<file path="src/rtl/mem_arbiter_pkg.sv">
// Shared encodings for the external RAM arbiter: FSM states, access-size codes,
// grant ids, and the size-to-byte-count decode.
package mem_arbiter_pkg;

  typedef enum logic [2:0] {
    ST_IDLE   = 3'd0,
    ST_IFETCH = 3'd1,
    ST_DREAD  = 3'd2,
    ST_DWRITE = 3'd3,
    ST_DDONE  = 3'd4
  } state_t;

  typedef enum logic [1:0] {
    SZ_1B  = 2'b00,
    SZ_2B  = 2'b01,
    SZ_4B  = 2'b10,
    SZ_BAD = 2'b11
  } dsize_t;

  typedef enum logic {
    GNT_DATA   = 1'b0,
    GNT_ICACHE = 1'b1
  } gnt_t;

  // The illegal code degrades to a single-byte access rather than hanging the port.
  function automatic logic [2:0] size_bytes(input logic [1:0] sz);
    case (dsize_t'(sz))
      SZ_2B:   return 3'd2;
      SZ_4B:   return 3'd4;
      default: return 3'd1;
    endcase
  endfunction

endpackage

</file>
<file path="src/rtl/mem_arbiter_if.sv">
// Requester-side and RAM-side signals of the byte-wide memory arbiter.
// slave = arbiter view, master = requester/RAM environment view.
interface mem_arbiter_if #(
  parameter int ADDR_W = 17
);
  logic              flush;
  logic              icache_get_en;
  logic [ADDR_W-1:0] icache_addr;
  logic              icache_out_en;
  logic [7:0]        icache_byte;
  logic              data_req;
  logic              data_we;
  logic [1:0]        data_size;
  logic [ADDR_W-1:0] data_addr;
  logic [31:0]       data_wdata;
  logic              data_done;
  logic [31:0]       data_rdata;
  logic [7:0]        mem_din;
  logic              io_buffer_full;
  logic [ADDR_W-1:0] mem_a;
  logic [7:0]        mem_dout;
  logic              mem_wr;

  modport slave (
    input  flush, icache_get_en, icache_addr, data_req, data_we, data_size,
           data_addr, data_wdata, mem_din, io_buffer_full,
    output icache_out_en, icache_byte, data_done, data_rdata, mem_a, mem_dout, mem_wr
  );

  modport master (
    output flush, icache_get_en, icache_addr, data_req, data_we, data_size,
           data_addr, data_wdata, mem_din, io_buffer_full,
    input  icache_out_en, icache_byte, data_done, data_rdata, mem_a, mem_dout, mem_wr
  );
endinterface

</file>
<file path="src/rtl/mem_arbiter.sv">
// Owner of the byte-wide RAM port: round-robin between ICache fill stream and one
// data requester, sequencing 1/2/4-byte little-endian loads/stores.
module mem_arbiter
  import mem_arbiter_pkg::*;
#(
  parameter int ADDR_W = 17
) (
  input  logic         clk,
  input  logic         rst,
  mem_arbiter_if.slave bus
);

  state_t            state, state_nxt;
  gnt_t              last_grant;
  logic [ADDR_W-1:0] addr_q;
  logic [ADDR_W-1:0] mem_a_q;
  logic [7:0]        mem_dout_q;
  logic [3:0][7:0]   wdata_q;
  logic [3:0][7:0]   rdata_q;
  logic              we_q;
  logic [2:0]        n_q;
  logic [2:0]        k_q;
  logic              fetch_vld_q;

  logic              grant_i, grant_d;
  logic              fetch_issue, rd_issue, rd_capture, wr_fire;
  logic [1:0]        cap_idx;
  logic [ADDR_W-1:0] byte_addr;

  assign byte_addr   = addr_q + ADDR_W'(k_q);
  assign fetch_issue = (state == ST_IFETCH) && bus.icache_get_en && !bus.flush;
  // k_q counts issued bytes; one extra DREAD cycle with k_q==n_q catches the last return.
  assign rd_issue    = (state == ST_DREAD) && (k_q != n_q);
  assign rd_capture  = (state == ST_DREAD) && (k_q != 3'd0);
  assign cap_idx     = k_q[1:0] - 2'd1;
  assign wr_fire     = (state == ST_DWRITE) && !bus.io_buffer_full;

  always_ff @(posedge clk) begin
    if (!rst) state <= ST_IDLE;
    else      state <= state_nxt;
  end

  always_comb begin
    state_nxt = state;
    grant_i   = 1'b0;
    grant_d   = 1'b0;
    case (state)
      ST_IDLE: begin
        if (bus.data_req && bus.icache_get_en) begin
          if (last_grant == GNT_DATA) grant_i = 1'b1;
          else                        grant_d = 1'b1;
        end else if (bus.data_req) begin
          grant_d = 1'b1;
        end else if (bus.icache_get_en) begin
          grant_i = 1'b1;
        end
        if (grant_i)      state_nxt = ST_IFETCH;
        else if (grant_d) state_nxt = bus.data_we ? ST_DWRITE : ST_DREAD;
      end
      ST_IFETCH: if (bus.flush || !bus.icache_get_en) state_nxt = ST_IDLE;
      ST_DREAD:  if (k_q == n_q) state_nxt = ST_DDONE;
      ST_DWRITE: if (wr_fire && (k_q == n_q - 3'd1)) state_nxt = ST_DDONE;
      ST_DDONE:  state_nxt = ST_IDLE;
      default:   state_nxt = ST_IDLE;
    endcase
  end

  // RAM address/data hold their last driven value whenever no access is in flight.
  always_comb begin
    bus.mem_a    = mem_a_q;
    bus.mem_dout = mem_dout_q;
    bus.mem_wr   = 1'b0;
    case (state)
      ST_IFETCH: bus.mem_a = bus.icache_addr;
      ST_DREAD:  if (rd_issue) bus.mem_a = byte_addr;
      ST_DWRITE: begin
        bus.mem_a    = byte_addr;
        bus.mem_dout = wdata_q[k_q[1:0]];
        bus.mem_wr   = wr_fire;
      end
      default: ;
    endcase
    bus.icache_out_en = (state == ST_IFETCH) && fetch_vld_q && !bus.flush;
    bus.icache_byte   = bus.icache_out_en ? bus.mem_din : 8'h00;
    bus.data_done     = (state == ST_DDONE);
    bus.data_rdata    = (bus.data_done && !we_q) ? rdata_q : 32'h0;
  end

  always_ff @(posedge clk) begin
    if (!rst) begin
      last_grant  <= GNT_DATA;
      addr_q      <= '0;
      mem_a_q     <= '0;
      mem_dout_q  <= '0;
      wdata_q     <= '0;
      rdata_q     <= '0;
      we_q        <= 1'b0;
      n_q         <= '0;
      k_q         <= '0;
      fetch_vld_q <= 1'b0;
    end else begin
      mem_a_q     <= bus.mem_a;
      mem_dout_q  <= bus.mem_dout;
      fetch_vld_q <= fetch_issue;
      if (grant_i) last_grant <= GNT_ICACHE;
      if (grant_d) begin
        last_grant <= GNT_DATA;
        addr_q     <= bus.data_addr;
        we_q       <= bus.data_we;
        n_q        <= size_bytes(bus.data_size);
        wdata_q    <= bus.data_wdata;
        rdata_q    <= '0;
        k_q        <= '0;
      end
      if (rd_capture)          rdata_q[cap_idx] <= bus.mem_din;
      if (rd_issue || wr_fire) k_q <= k_q + 3'd1;
    end
  end

endmodule

</file>
<file path="src/flat_wrapper.sv">
// flat-port wrapper written by rule: the top's interface ports become plain ports
module mem_arbiter_flat import mem_arbiter_pkg::*;
#(
  parameter int ADDR_W = 17
)
  (clk, rst, bus_flush, bus_icache_get_en, bus_icache_addr, bus_data_req, bus_data_we, bus_data_size, bus_data_addr, bus_data_wdata, bus_mem_din, bus_io_buffer_full, bus_icache_out_en, bus_icache_byte, bus_data_done, bus_data_rdata, bus_mem_a, bus_mem_dout, bus_mem_wr);
  mem_arbiter_if #(.ADDR_W(ADDR_W)) bus_i ();
  input  logic clk;
  input  logic rst;
  input wire logic [$bits(bus_i.flush)-1:0] bus_flush;
  input wire logic [$bits(bus_i.icache_get_en)-1:0] bus_icache_get_en;
  input wire logic [$bits(bus_i.icache_addr)-1:0] bus_icache_addr;
  input wire logic [$bits(bus_i.data_req)-1:0] bus_data_req;
  input wire logic [$bits(bus_i.data_we)-1:0] bus_data_we;
  input wire logic [$bits(bus_i.data_size)-1:0] bus_data_size;
  input wire logic [$bits(bus_i.data_addr)-1:0] bus_data_addr;
  input wire logic [$bits(bus_i.data_wdata)-1:0] bus_data_wdata;
  input wire logic [$bits(bus_i.mem_din)-1:0] bus_mem_din;
  input wire logic [$bits(bus_i.io_buffer_full)-1:0] bus_io_buffer_full;
  output wire logic [$bits(bus_i.icache_out_en)-1:0] bus_icache_out_en;
  output wire logic [$bits(bus_i.icache_byte)-1:0] bus_icache_byte;
  output wire logic [$bits(bus_i.data_done)-1:0] bus_data_done;
  output wire logic [$bits(bus_i.data_rdata)-1:0] bus_data_rdata;
  output wire logic [$bits(bus_i.mem_a)-1:0] bus_mem_a;
  output wire logic [$bits(bus_i.mem_dout)-1:0] bus_mem_dout;
  output wire logic [$bits(bus_i.mem_wr)-1:0] bus_mem_wr;
  assign bus_i.flush = bus_flush;
  assign bus_i.icache_get_en = bus_icache_get_en;
  assign bus_i.icache_addr = bus_icache_addr;
  assign bus_i.data_req = bus_data_req;
  assign bus_i.data_we = bus_data_we;
  assign bus_i.data_size = bus_data_size;
  assign bus_i.data_addr = bus_data_addr;
  assign bus_i.data_wdata = bus_data_wdata;
  assign bus_i.mem_din = bus_mem_din;
  assign bus_i.io_buffer_full = bus_io_buffer_full;
  assign bus_icache_out_en = bus_i.icache_out_en;
  assign bus_icache_byte = bus_i.icache_byte;
  assign bus_data_done = bus_i.data_done;
  assign bus_data_rdata = bus_i.data_rdata;
  assign bus_mem_a = bus_i.mem_a;
  assign bus_mem_dout = bus_i.mem_dout;
  assign bus_mem_wr = bus_i.mem_wr;
  mem_arbiter #(.ADDR_W(ADDR_W)) u_core (.clk(clk), .rst(rst), .bus(bus_i));
endmodule
</file>
<file path="config.mk">
export PLATFORM = ihp-sg13g2
export DESIGN_NAME = mem_arbiter_flat
export DESIGN_NICKNAME = d
export VERILOG_FILES = /design/src/rtl/mem_arbiter_pkg.sv /design/src/rtl/mem_arbiter_if.sv /design/src/rtl/mem_arbiter.sv /design/src/flat_wrapper.sv
export SDC_FILE = /design/constraint.sdc
export NUM_CORES = 1
export LEC_CHECK = 0
export ABC_AREA = 1
export BUFFER_PORTS_ARGS = -buffer_cell sg13g2_buf_2
export CELL_PAD_IN_SITES_DETAIL_PLACEMENT = 1
export CELL_PAD_IN_SITES_GLOBAL_PLACEMENT = 2
export CORE_ASPECT_RATIO = 1.5
export CORE_MARGIN = 24
export CORE_UTILIZATION = 37
export CTS_BUF_LIST = sg13g2_buf_16
export DETAILED_ROUTE_END_ITERATION = 8
export PLACE_DENSITY_LB_ADDON = 0.1
export SLEW_MARGIN = 20
export SYNTH_ARGS = -nofsm -noshare
export SYNTH_HDL_FRONTEND = slang
export SYNTH_SLANG_ARGS = --single-unit
</file>
<file path="constraint.sdc">
create_clock -name clk -period 3 [get_ports clk]
set_input_delay 0.6 -clock clk [delete_from_list [all_inputs] [get_ports clk]]
set_output_delay 0.6 -clock clk [all_outputs]
set_load 0.005 [all_outputs]
</file>
==> impl_metrics.csv, run 1 <==
group,metric,value,unit
setup_path,reg2regPathDepth,16,
route,wl_per_cell,27.5,um
sta,achievable-frequency,0.365,GHz
route,post-route-drc-count,0,
die,tapCellCount,0,
die,die_height,258,um
die,die_w,188,um
sta,grt_setup_unrepaired,"false",
yosys,cell_count_after_synthesis,727,
route,drt-metal2-wl,17100,um
yosys,distinct_cell_type_count_of_the_synthesized_netlist,28,
yosys,synth-warning-count,1,
route,route.vias.total,5826,
power,worst_ir_drop_vdd,7960,uV
setup_path,r2r-end,"u_core.wdata_q[14]$_SDFFE_PN0P_",
setup_path,timing.reg2reg.setup_slack,0.48,ns
yosys,postSynthRegisterBits,118,
route,detailroute.wirelength.metal3,12000,um
sta,finalSetupTns,0,ns
yosys,syn_area,10900,um^2
die,std_cell_rows,54,
setup_path,worstPathArrival,2.14,ns
cells_and_area,finish.instance_area,15400,um^2
setup_path,cp-start-kind,"register",
clock_tree,clkLatencyLatePin,0.29,ns
cells_and_area,num-nets-final,1151,
die,initial_utilization,38.1,%
sta,worst_slew_pin_slew,0.396,ns
worst_hold_path,hp-class,"register to register",
yosys,synth-seq-area-share,53.2,%
clock_tree,cts_inserted_buffers,49,
sta,slew_headroom,84.2,%
setup_path,worst-endpoint-required,2.40,ns
placed_design,gp_routability_congestion,0.567,
clock_tree,h_tree_depth,5,
setup_path,timing_worst_setup_path_type,"register to output pin",
power,cellLeakagePower,0.822,uW
sta,final_clock_period_utilization_by_the_worst_path,91.4,%
sta,fin_skew,0.00576,ns
route,route.metal4.wl,375,um
cells_and_area,area_growth_syn_to_layout,42.2,%
outcome,run_status,"complete, but fails checks",
cells_and_area,filler_cell_count,1958,
yosys,synth.largest_area_cell,"sg13g2_dfrbpq_1",
sta,fanout_violations,1,
setup_path,timing.critical_path.fanout_max,6,
clock_tree,cts_tree,"done",
setup_path,end_kind,"output pin",
yosys,synth_area_per_cell,14.9,um^2
placed_design,dpl.hpwl,23500,um
route,detail_route.iter0.violations,289,
route,dr.pass1.iters,4,
clock_tree,clock_tree.root_cell,"sg13g2_buf_16",
outcome,violations,"max-fanout violations",
global_routing,maximum_number_of_pins_on_one_net_before_global_route_repair,17,
cells_and_area,antenna_cells_inserted,0,
power,power-per-cell-area,463,nW/um^2
yosys,synth_top_area_share,53.2,%
global_routing,grtUsageTotal,8.28,%
route,antenna_left,0,
worst_hold_path,min_path_cells,2,
global_routing,grt.overflow.total,0,
die,die_area,48400,um^2
global_routing,antenna_found_initial,0,
worst_hold_path,endpoint_of_the_worst_hold_path,"u_core.wdata_q[31]$_SDFFE_PN0P_",
clock_tree,numClockSinks,118,
sta,setup_viol,0,
flow_run,cap_violations,0,
clock_tree,cts_hold_buf,0,
worst_hold_path,startpoint_of_the_most_critical_hold_path,"u_core.wdata_q[31]$_SDFFE_PN0P_",
die,pin_count,151,
global_routing,number_of_global_route_vias_before_repair,6387,
sta,finalHoldViolations,0,
yosys,synth_area_leaders,"sg13g2_dfrbpq_1, sg13g2_a21oi_1, sg13g2_o21ai_1",
die,core_area,28500,um^2
clock_tree,cts.clk_slew.worst_paths,0.02,ns
placed_design,port_buffers,150,
route,routed_via_density,5.41,
global_routing,global_route_wire_length_before_repair,45100,um
sta,drv_slew,0,
setup_path,startpoint_of_the_lowest_slack_register_to_register_path,"u_core.k_q[1]$_SDFFE_PN0P_",
route,routed_wirelength,29600,um
clock_tree,ctsLongestPathBuffers,3,
sta,min_period,2.74,ns
cells_and_area,ratio_of_cells_with_drive_above_1_in_the_final_layout,19.5,%
placed_design,placement.cell_area,13100,um^2
[state kept, by name, summed over array words and instances (netlist names)]
register	flops
u_core.n_q	3
u_core.state	3
u_core.we_q	1
u_core.addr_q	17
u_core.mem_dout_q	8
u_core.fetch_vld_q	1
u_core.rdata_q	32
u_core.last_grant	1
u_core.mem_a_q	17
u_core.k_q	3
u_core.wdata_q	32
[cell families (layout without fill, tap and decap cells)]
kind of cell,count (synthesis),in the layout,share of synthesized area [%]
XOR/XNOR,6,6,0.802
AO/OA/AOI/OAI,216,216,18.5
other,1,118,0.0668
buffers and inverters,122,354,7.59
AND/OR/NAND/NOR,264,264,19.8
flip-flops,118,118,53.2
[where the power goes]
| part | switching, uW | internal [uW] |
|---|---|---|
| registers | 130 | 2680 |
| logic | 774 | 416 |
| clock network | 779 | 2370 |
| total | 1680 | 5460 |
[how the worst max path moves through the flow]
| stage | from | to | slack [ns] | cells past startpoint |
|---|---|---|---|---|
| finish | u_core.k_q[2]$_SDFFE_PN0P_ | bus_mem_a[15] | 0.26 | 13 |
| global route | u_core.k_q[2]$_SDFFE_PN0P_ | bus_mem_a[15] | 0.05 | 13 |
| CTS | u_core.k_q[2]$_SDFFE_PN0P_ | bus_mem_a[15] | 0.19 | 12 |
| detailed placement | bus_data_req | u_core.wdata_q[22]$_SDFFE_PN0P_ | 0.45 | 16 |
| global placement | u_core.k_q[2]$_SDFFE_PN0P_ | bus_mem_a[15] | 0.62 | 12 |
| floorplan | u_core.k_q[0]$_SDFFE_PN0P_ | bus_mem_a[16] | 0.82 | 14 |
[critical path, cell delays in order (launching register included)]
cell,delay [ns]
sg13g2_dfrbpq_1,0.26
sg13g2_xor2_1,0.19
sg13g2_nand2_2,0.10
sg13g2_nand2_2,0.05
sg13g2_nand4_1,0.21
sg13g2_nor3_2,0.14
sg13g2_nand4_1,0.13
sg13g2_buf_2,0.12
sg13g2_nor3_2,0.13
sg13g2_nand3_1,0.17
sg13g2_nand2_1,0.08
sg13g2_nand3_1,0.14
sg13g2_nand2_1,0.06
sg13g2_buf_2,0.08
[repair_timing]
action                                  CTS  global route
endpoints found under the setup margin    0             2
gates resized for setup                   0             0
endpoints found under the hold margin     0             0
setup buffers                             0             2
[routing by layer]
metal,vias up,global-route usage [%],part of all wire (%)
Metal2,2695,22.6,58
Metal3,56,11.8,41
Metal1,3073,-,-
Metal4,2,0.0742,1.3
Metal5,-,0,0.088
[Yosys cell counts]
cell               n
sg13g2_buf_1      33
sg13g2_a21oi_2     1
sg13g2_nand2_1   110
sg13g2_nor2b_1    44
sg13g2_nor2_2      2
sg13g2_inv_1      75
sg13g2_inv_2       1
sg13g2_buf_16      1
sg13g2_buf_2      11
sg13g2_dfrbpq_1  118
sg13g2_xor2_1      1
sg13g2_nand3b_1    1
sg13g2_nor2_1     48
sg13g2_nor3_2      2
sg13g2_nand2_2     4
sg13g2_nor3_1     19
sg13g2_xnor2_1     5
sg13g2_and3_1      1
sg13g2_a221oi_1    1
sg13g2_tiehi       1
sg13g2_a21oi_1   104
sg13g2_nand3_1    23
sg13g2_a22oi_1    20
sg13g2_buf_8       1
sg13g2_o21ai_1    90
sg13g2_nand4_1     7
sg13g2_and2_1      2
sg13g2_nand2b_1    1
[layout by cell type (no fill, tap or decap), drive strengths merged]
cell,synthesis,routed
a21oi,105,105
nor3,21,21
a221oi,1,1
dfrbpq,118,118
tiehi,1,118
inv,76,86
nand2,114,114
o21ai,90,90
and3,1,1
xor2,1,1
buf,46,268
nand3,23,23
and2,2,2
nor2b,44,44
a22oi,20,20
xnor2,5,5
nor2,50,50
nand2b,1,1
nand4,7,7
nand3b,1,1
[area by class of cell]
type                       count  area, um^2  area share (%)
clock buffer                  49        2220            14.4
clock inverter                10        54.4           0.353
inverter                      76         415            2.69
multi-input combinational    486        4250            27.5
sequential                   118        5780            37.4
tie                          118         856            5.55
timing repair buffer         219        1860            12.1
[through the flow]
| step | total power [uW] | hold WS (ns) | utilization, % | instances | worst slack [ns] |
|---|---|---|---|---|---|
| 3_5_place_dp | 4010 | 0.285 | 46.1 | 1015 | 0.449 |
| 5_1_grt | 7450 | 0.307 | 54.2 | 1076 | 0.0458 |
| 2_1_floorplan | 3530 | 0.269 | - | 844 | 0.823 |
| 4_1_cts | 7180 | 0.295 | 54.1 | 1074 | 0.190 |
| 3_3_place_gp | 3950 | 0.281 | 46.1 | 1015 | 0.619 |
| 6_report | 7150 | 0.295 | 54.2 | 1076 | 0.258 |
Note: power is estimated with default switching activity, not from simulation.
==> run 2, diff against run 1 <==
--- a/config.mk
+++ b/config.mk
@@ -7,6 +7,7 @@
 export LEC_CHECK = 0
 export ABC_AREA = 1
 export BUFFER_PORTS_ARGS = -buffer_cell sg13g2_buf_2
+export CAP_MARGIN = 20
 export CELL_PAD_IN_SITES_DETAIL_PLACEMENT = 1
 export CELL_PAD_IN_SITES_GLOBAL_PLACEMENT = 2
 export CORE_ASPECT_RATIO = 1.5
@@ -15,6 +16,7 @@
 export CTS_BUF_LIST = sg13g2_buf_16
 export DETAILED_ROUTE_END_ITERATION = 8
 export PLACE_DENSITY_LB_ADDON = 0.1
+export SETUP_SLACK_MARGIN = 0.5
 export SLEW_MARGIN = 20
 export SYNTH_ARGS = -nofsm -noshare
 export SYNTH_HDL_FRONTEND = slang
==> impl_metrics.csv, run 2 (synthesized netlist as in run 1, its figures left out) <==
group,metric,value,unit
outcome,run_status,"complete, but fails checks",
outcome,violations,"max-fanout violations",
power,cell_internal_pwr,5510,uW
route,routed_wirelength,33800,um
clock_tree,cts_tree,"done",
setup_path,worstPathArrival,3.00,ns
setup_path,worst-endpoint-required,3.15,ns
cells_and_area,final-instance-count-excl-fill,1183,
setup_path,timing_worst_setup_path_type,"register to register",
placed_design,port_buffers,150,
placed_design,gp_routability_congestion,0.567,
die,std_cell_rows,54,
flow_run,cap_violations,0,
die,pin_count,151,
route,post-route-drc-count,0,
clock_tree,h_tree_depth,5,
setup_path,timing.reg2reg.setup_slack,0.15,ns
route,route.vias.total,6518,
power,power-per-cell-area,443,nW/um^2
die,core_area,28500,um^2
sta,fin_skew,0.00740,ns
cells_and_area,final_common_cell,"sg13g2_buf_2",
sta,final_clock_period_utilization_by_the_worst_path,95.1,%
placed_design,dpl.hpwl,23500,um
setup_path,cell_with_the_most_instances_on_the_worst_path,"sg13g2_buf_1",
cells_and_area,layout_top_registers,"u_core.rdata_q x32, u_core.wdata_q x32",
global_routing,number_of_global_route_vias_before_repair,6698,
die,die_area,48400,um^2
power,power.sequential.fraction,38.7,%
sta,slew_headroom,83.9,%
power,sw_frac_of_total,24.3,%
die,tapCellCount,0,
sta,grt_setup_unrepaired,"true",
power,switchingPower,1770,uW
clock_tree,cts.clk_slew.worst_paths,0.02,ns
sta,finalHoldViolations,0,
cells_and_area,highest_count_cells_in_the_layout_ignoring_fill_and_taps,"sg13g2_buf_2, sg13g2_buf_1, sg13g2_tiehi, sg13g2_dfrbpq_1, sg13g2_a21oi_1",
global_routing,antenna_found_initial,0,
cells_and_area,num-nets-final,1258,
route,routed_via_density,5.51,
setup_path,cp-start-kind,"register",
sta,finalHoldWorstSlack,0.293,ns
cells_and_area,area_growth_syn_to_layout,51.4,%
global_routing,maximum_number_of_pins_on_one_net_before_global_route_repair,17,
power,cellLeakagePower,0.747,uW
sta,finalSetupTns,0,ns
sta,fanout_violations,1,
power,worst_ir_drop_vdd,5860,uV
global_routing,global_route_wire_length_before_repair,48700,um
sta,setup_viol,0,
setup_path,critPathSlowestCell,"sg13g2_dfrbpq_1",
clock_tree,cts_hold_buf,0,
global_routing,grtUsageTotal,8.96,%
route,wl_per_cell,28.6,um
setup_path,timing.critical_path.slowest_cell_delay,0.21,ns
placed_design,dp.cells,1015,
sta,drv_slew,0,
sta,achievable-frequency,0.351,GHz
power,p_total,7290,uW
route,antenna_left,0,
worst_hold_path,hp-class,"register to register",
power,clock_power_share,43.5,%
setup_path,end_kind,"register",
die,initial_utilization,38.1,%
clock_tree,clkLatencyLatePin,0.29,ns
clock_tree,numClockSinks,118,
sta,min_period,2.85,ns
global_routing,grt.overflow.total,0,
clock_tree,cts_inserted_buffers,49,
cells_and_area,filler_cell_count,1989,
clock_tree,clock_tree.root_cell,"sg13g2_buf_16",
sta,worst_slew_pin_slew,0.402,ns
cells_and_area,antenna_cells_inserted,0,
route,detail_route.iter0.violations,381,
setup_path,timing.critical_path.fanout_max,3,
power,p_comb_share,17.8,%
die,die_height,258,um
route,dr.pass1.iters,5,
cells_and_area,ratio_of_cells_with_drive_above_1_in_the_final_layout,22.8,%
die,die_w,188,um
clock_tree,ctsLongestPathBuffers,3,
[run 2: layer usage]
metal,part of all wire [%],vias to the layer above,wire (um),GRT usage (%)
Metal5,0,-,0,0
Metal4,3.8,0,1280,0.297
Metal3,38,148,13000,12.1
Metal2,58,3084,19600,25.1
Metal1,-,3286,-,-
[run 2: per-stage QoR]
stage / cell area [um^2] / utilization [%] / setup WS (ns)
floorplan: 11700 / - / 0.823
global placement: 13100 / 46.1 / 0.619
detailed placement: 13100 / 46.1 / 0.449
CTS: 15900 / 55.9 / 0.453
global route: 16400 / 57.7 / -0.0555
finish: 16400 / 57.7 / 0.147
[run 2: timing repair]
action,CTS,global route
pin swaps,9,22
setup endpoints to repair,11,53
resized for setup,8,58
setup buffers,66,43
[run 2: final cells by class]
| cell class | instances | area [um^2] | share of cell area (%) |
|---|---|---|---|
| Clock inverter | 10 | 54.4 | 0.331 |
| Clock buffer | 49 | 2220 | 13.5 |
| Tie cell | 118 | 856 | 5.21 |
| Sequential cell | 118 | 5790 | 35.2 |
| Inverter | 76 | 428 | 2.60 |
| Timing Repair Buffer | 326 | 2770 | 16.9 |
| Multi-Input combinational cell | 486 | 4320 | 26.3 |
[run 2: worst paths after layout]
kind	startpoint	endpoint	depth (start not counted)
setup / recovery	u_core.addr_q[2]$_SDFFE_PN0P_	u_core.mem_a_q[12]$_SDFF_PN0_	28
hold / removal	u_core.wdata_q[31]$_SDFFE_PN0P_	u_core.wdata_q[31]$_SDFFE_PN0P_	2
setup reg to reg	u_core.addr_q[2]$_SDFFE_PN0P_	u_core.mem_a_q[12]$_SDFF_PN0_	28
hold reg to reg	u_core.wdata_q[31]$_SDFFE_PN0P_	u_core.wdata_q[31]$_SDFFE_PN0P_	2
[run 2: worst max-delay path, delay by kind of cell, from the launching register on]
family,cells,cell delay (ns)
and+or+nand+nor,8,0.87
buffers and inverters,18,1.36
AOI/OAI and AO/OA,1,0.09
DFF,1,0.21
xor gates and xnor gates,1,0.18
[run 2: power by group through the flow]
| stage | combinational, uW | clock (uW) | sequential (uW) |
|---|---|---|---|
| after floorplan | 758 | 0 | 2780 |
| after global placement | 1140 | 0 | 2810 |
| after detailed placement | 1190 | 0 | 2820 |
| after CTS | 1220 | 3170 | 2810 |
| after global routing | 1450 | 3270 | 2850 |
| final | 1300 | 3170 | 2820 |
==> run 3, diff against run 2 <==
==> constraint.sdc (replaced) <==
create_clock -name clk -period 3.5 [get_ports clk]
set_input_delay 0.7 -clock clk [delete_from_list [all_inputs] [get_ports clk]]
set_output_delay 0.7 -clock clk [all_outputs]
set_load 0.005 [all_outputs]
==> impl_metrics.csv, run 3 (synthesized netlist as in run 1, its figures left out) <==
group,metric,value,unit
route,post-route-drc-count,0,
outcome,violations,"max-fanout violations",
clock_tree,clkLatencyLatePin,0.29,ns
placed_design,dp.cells,1012,
sta,achievable-frequency,0.369,GHz
global_routing,grtUsageTotal,8.25,%
setup_path,timing.reg2reg.setup_slack,1.09,ns
global_routing,maximum_number_of_pins_on_one_net_before_global_route_repair,17,
sta,final_clock_period_utilization_by_the_worst_path,77.4,%
sta,finalSetupTns,0,ns
worst_hold_path,min_path_cells,2,
die,tapCellCount,0,
route,routed_via_density,5.37,
die,die_height,258,um
route,detailroute.wirelength.metal3,12100,um
global_routing,global_route_wire_length_before_repair,44900,um
cells_and_area,layout_top_registers,"u_core.rdata_q x32, u_core.wdata_q x32",
setup_path,timing.critical_path.slowest_cell_delay,0.24,ns
route,route.vias.total,5766,
setup_path,timing_worst_setup_path_type,"register to output pin",
sta,setup_viol,0,
sta,grt_setup_unrepaired,"false",
clock_tree,ctsLongestPathBuffers,3,
die,std_cell_rows,54,
route,route.metal4.wl,512,um
sta,worst_slew_pin_slew,0.416,ns
placed_design,placement.cell_area,13100,um^2
power,power-per-cell-area,397,nW/um^2
setup_path,cp_cell_sequence,"xor2_1 > nand2_2 > nand2_2 > nand4_1 > nor3_2 > nand4_1 > nor3_2 > nand3_1 > nor2_2 > nand2_1 > nand3_1 > nand2_1 > buf_2",
clock_tree,numClockSinks,118,
sta,drv_slew,0,
clock_tree,clock_tree.root_cell,"sg13g2_buf_16",
route,detail_route.iter0.violations,301,
cells_and_area,num-nets-final,1149,
cells_and_area,area_growth_syn_to_layout,42.1,%
die,initial_utilization,38.1,%
clock_tree,cts_tree,"done",
route,wl_per_cell,27.5,um
sta,fanout_violations,1,
global_routing,antenna_found_initial,0,
flow_run,cap_violations,0,
die,die_area,48400,um^2
worst_hold_path,hp-class,"register to register",
setup_path,cp-start-kind,"register",
die,die_w,188,um
setup_path,worst-path-buf-inv,1,
cells_and_area,ratio_of_cells_with_drive_above_1_in_the_final_layout,19.6,%
cells_and_area,final_common_cell,"sg13g2_buf_2",
clock_tree,cts_hold_buf,0,
clock_tree,cts_inserted_buffers,49,
cells_and_area,highest_count_cells_in_the_layout_ignoring_fill_and_taps,"sg13g2_buf_2, sg13g2_dfrbpq_1, sg13g2_tiehi, sg13g2_nand2_1, sg13g2_a21oi_1",
worst_hold_path,endpoint_of_the_worst_hold_path,"u_core.rdata_q[24]$_SDFF_PN0_",
power,worst_ir_drop_vdd,10900,uV
setup_path,crit_family,"simple AND/OR/NAND/NOR gates",
sta,finalHoldViolations,0,
global_routing,grt.overflow.total,0,
global_routing,number_of_global_route_vias_before_repair,6298,
clock_tree,cts.clk_slew.worst_paths,0.02,ns
route,antenna_left,0,
setup_path,timing.critical_path.fanout_max,6,
placed_design,gp_routability_congestion,0.562,
setup_path,reg2regPathDepth,16,
worst_hold_path,startpoint_of_the_most_critical_hold_path,"u_core.rdata_q[24]$_SDFF_PN0_",
die,pin_count,151,
placed_design,port_buffers,150,
setup_path,startpoint_of_the_lowest_slack_register_to_register_path,"u_core.k_q[1]$_SDFFE_PN0P_",
sta,fin_skew,0.00628,ns
route,dr.pass1.iters,4,
route,routed_wirelength,29600,um
sta,min_period,2.71,ns
setup_path,worst-endpoint-required,2.80,ns
power,cellLeakagePower,0.814,uW
cells_and_area,final-instance-count-excl-fill,1074,
cells_and_area,finish.instance_area,15400,um^2
route,drt-metal2-wl,17000,um
placed_design,dpl.hpwl,23500,um
cells_and_area,antenna_cells_inserted,0,
setup_path,r2r-end,"u_core.rdata_q[9]$_SDFF_PN0_",
clock_tree,h_tree_depth,5,
die,core_area,28500,um^2
setup_path,worstPathArrival,2.01,ns
setup_path,end_kind,"output pin",
sta,slew_headroom,83.4,%
outcome,run_status,"complete, but fails checks",
setup_path,critPathSlowestCell,"sg13g2_dfrbpq_1",
run 3: worst reg2reg max path, stage by stage, from the launching register on:
cell and delay, ns:
sg13g2_dfrbpq_1 0.18, sg13g2_buf_1 0.16, sg13g2_xnor2_1 0.14, sg13g2_o21ai_1 0.10, sg13g2_nor3_1 0.15, sg13g2_nor2_1 0.08
sg13g2_inv_1 0.07, sg13g2_nand2_1 0.06, sg13g2_nor2_1 0.12, sg13g2_inv_1 0.08, sg13g2_nor2_1 0.34, sg13g2_inv_2 0.15
sg13g2_buf_1 0.17, sg13g2_buf_1 0.18, sg13g2_buf_1 0.17, sg13g2_nand2_1 0.07, sg13g2_a21oi_1 0.06
run 3: layout make-up:
type	count	area [um^2]
clock buffer	49	2220
clock inverter	10	54.4
fill	1997	13100
inverter	76	415
multi-input combinational	486	4250
sequential	118	5780
tie	118	856
timing repair buffer	217	1850
run 3: worst max-delay path by stage:
stage / startpoint / to / slack, ns / cells after the start
final: u_core.k_q[2]$_SDFFE_PN0P_ / bus_mem_a[16] / 0.79 / 13
after global placement: bus_data_req / u_core.rdata_q[4]$_SDFF_PN0_ / 1.02 / 16
after CTS: u_core.k_q[2]$_SDFFE_PN0P_ / bus_mem_a[16] / 0.68 / 13
after detailed placement: bus_data_req / u_core.addr_q[6]$_SDFFE_PN0P_ / 0.89 / 16
after global routing: u_core.k_q[2]$_SDFFE_PN0P_ / bus_mem_a[16] / 0.56 / 13
after floorplan: u_core.k_q[0]$_SDFFE_PN0P_ / bus_mem_a[16] / 1.22 / 14
run 3: power by group:
part	total [uW]	internal (uW)	switching (uW)
combinational	1020	353	663
sequential	2410	2290	111
clock	2700	2030	668
total	6120	4680	1440
run 3: layer usage:
metal | GRT usage, % | share of wire, % | up-vias
Metal5 | 0 | 0 | -
Metal4 | 0 | 1.7 | 0
Metal3 | 11.9 | 41 | 65
Metal2 | 22.3 | 57 | 2634
Metal1 | - | - | 3067
run 3: timing repair:
item / 4_1_cts / 5_1_grt
setup buffers: 0 / 3
endpoints found under the setup margin: 0 / 8
gates resized for setup: 0 / 1
run 3: per-stage QoR:
stage	util, %	hold WS (ns)	power [uW]	setup slack, ns
floorplan	-	0.269	3030	1.22
CTS	54.0	0.295	6150	0.681
global placement	46.0	0.283	3380	1.02
detailed placement	46.0	0.287	3430	0.894
finish	54.1	0.290	6120	0.790
global route	54.1	0.301	6370	0.556
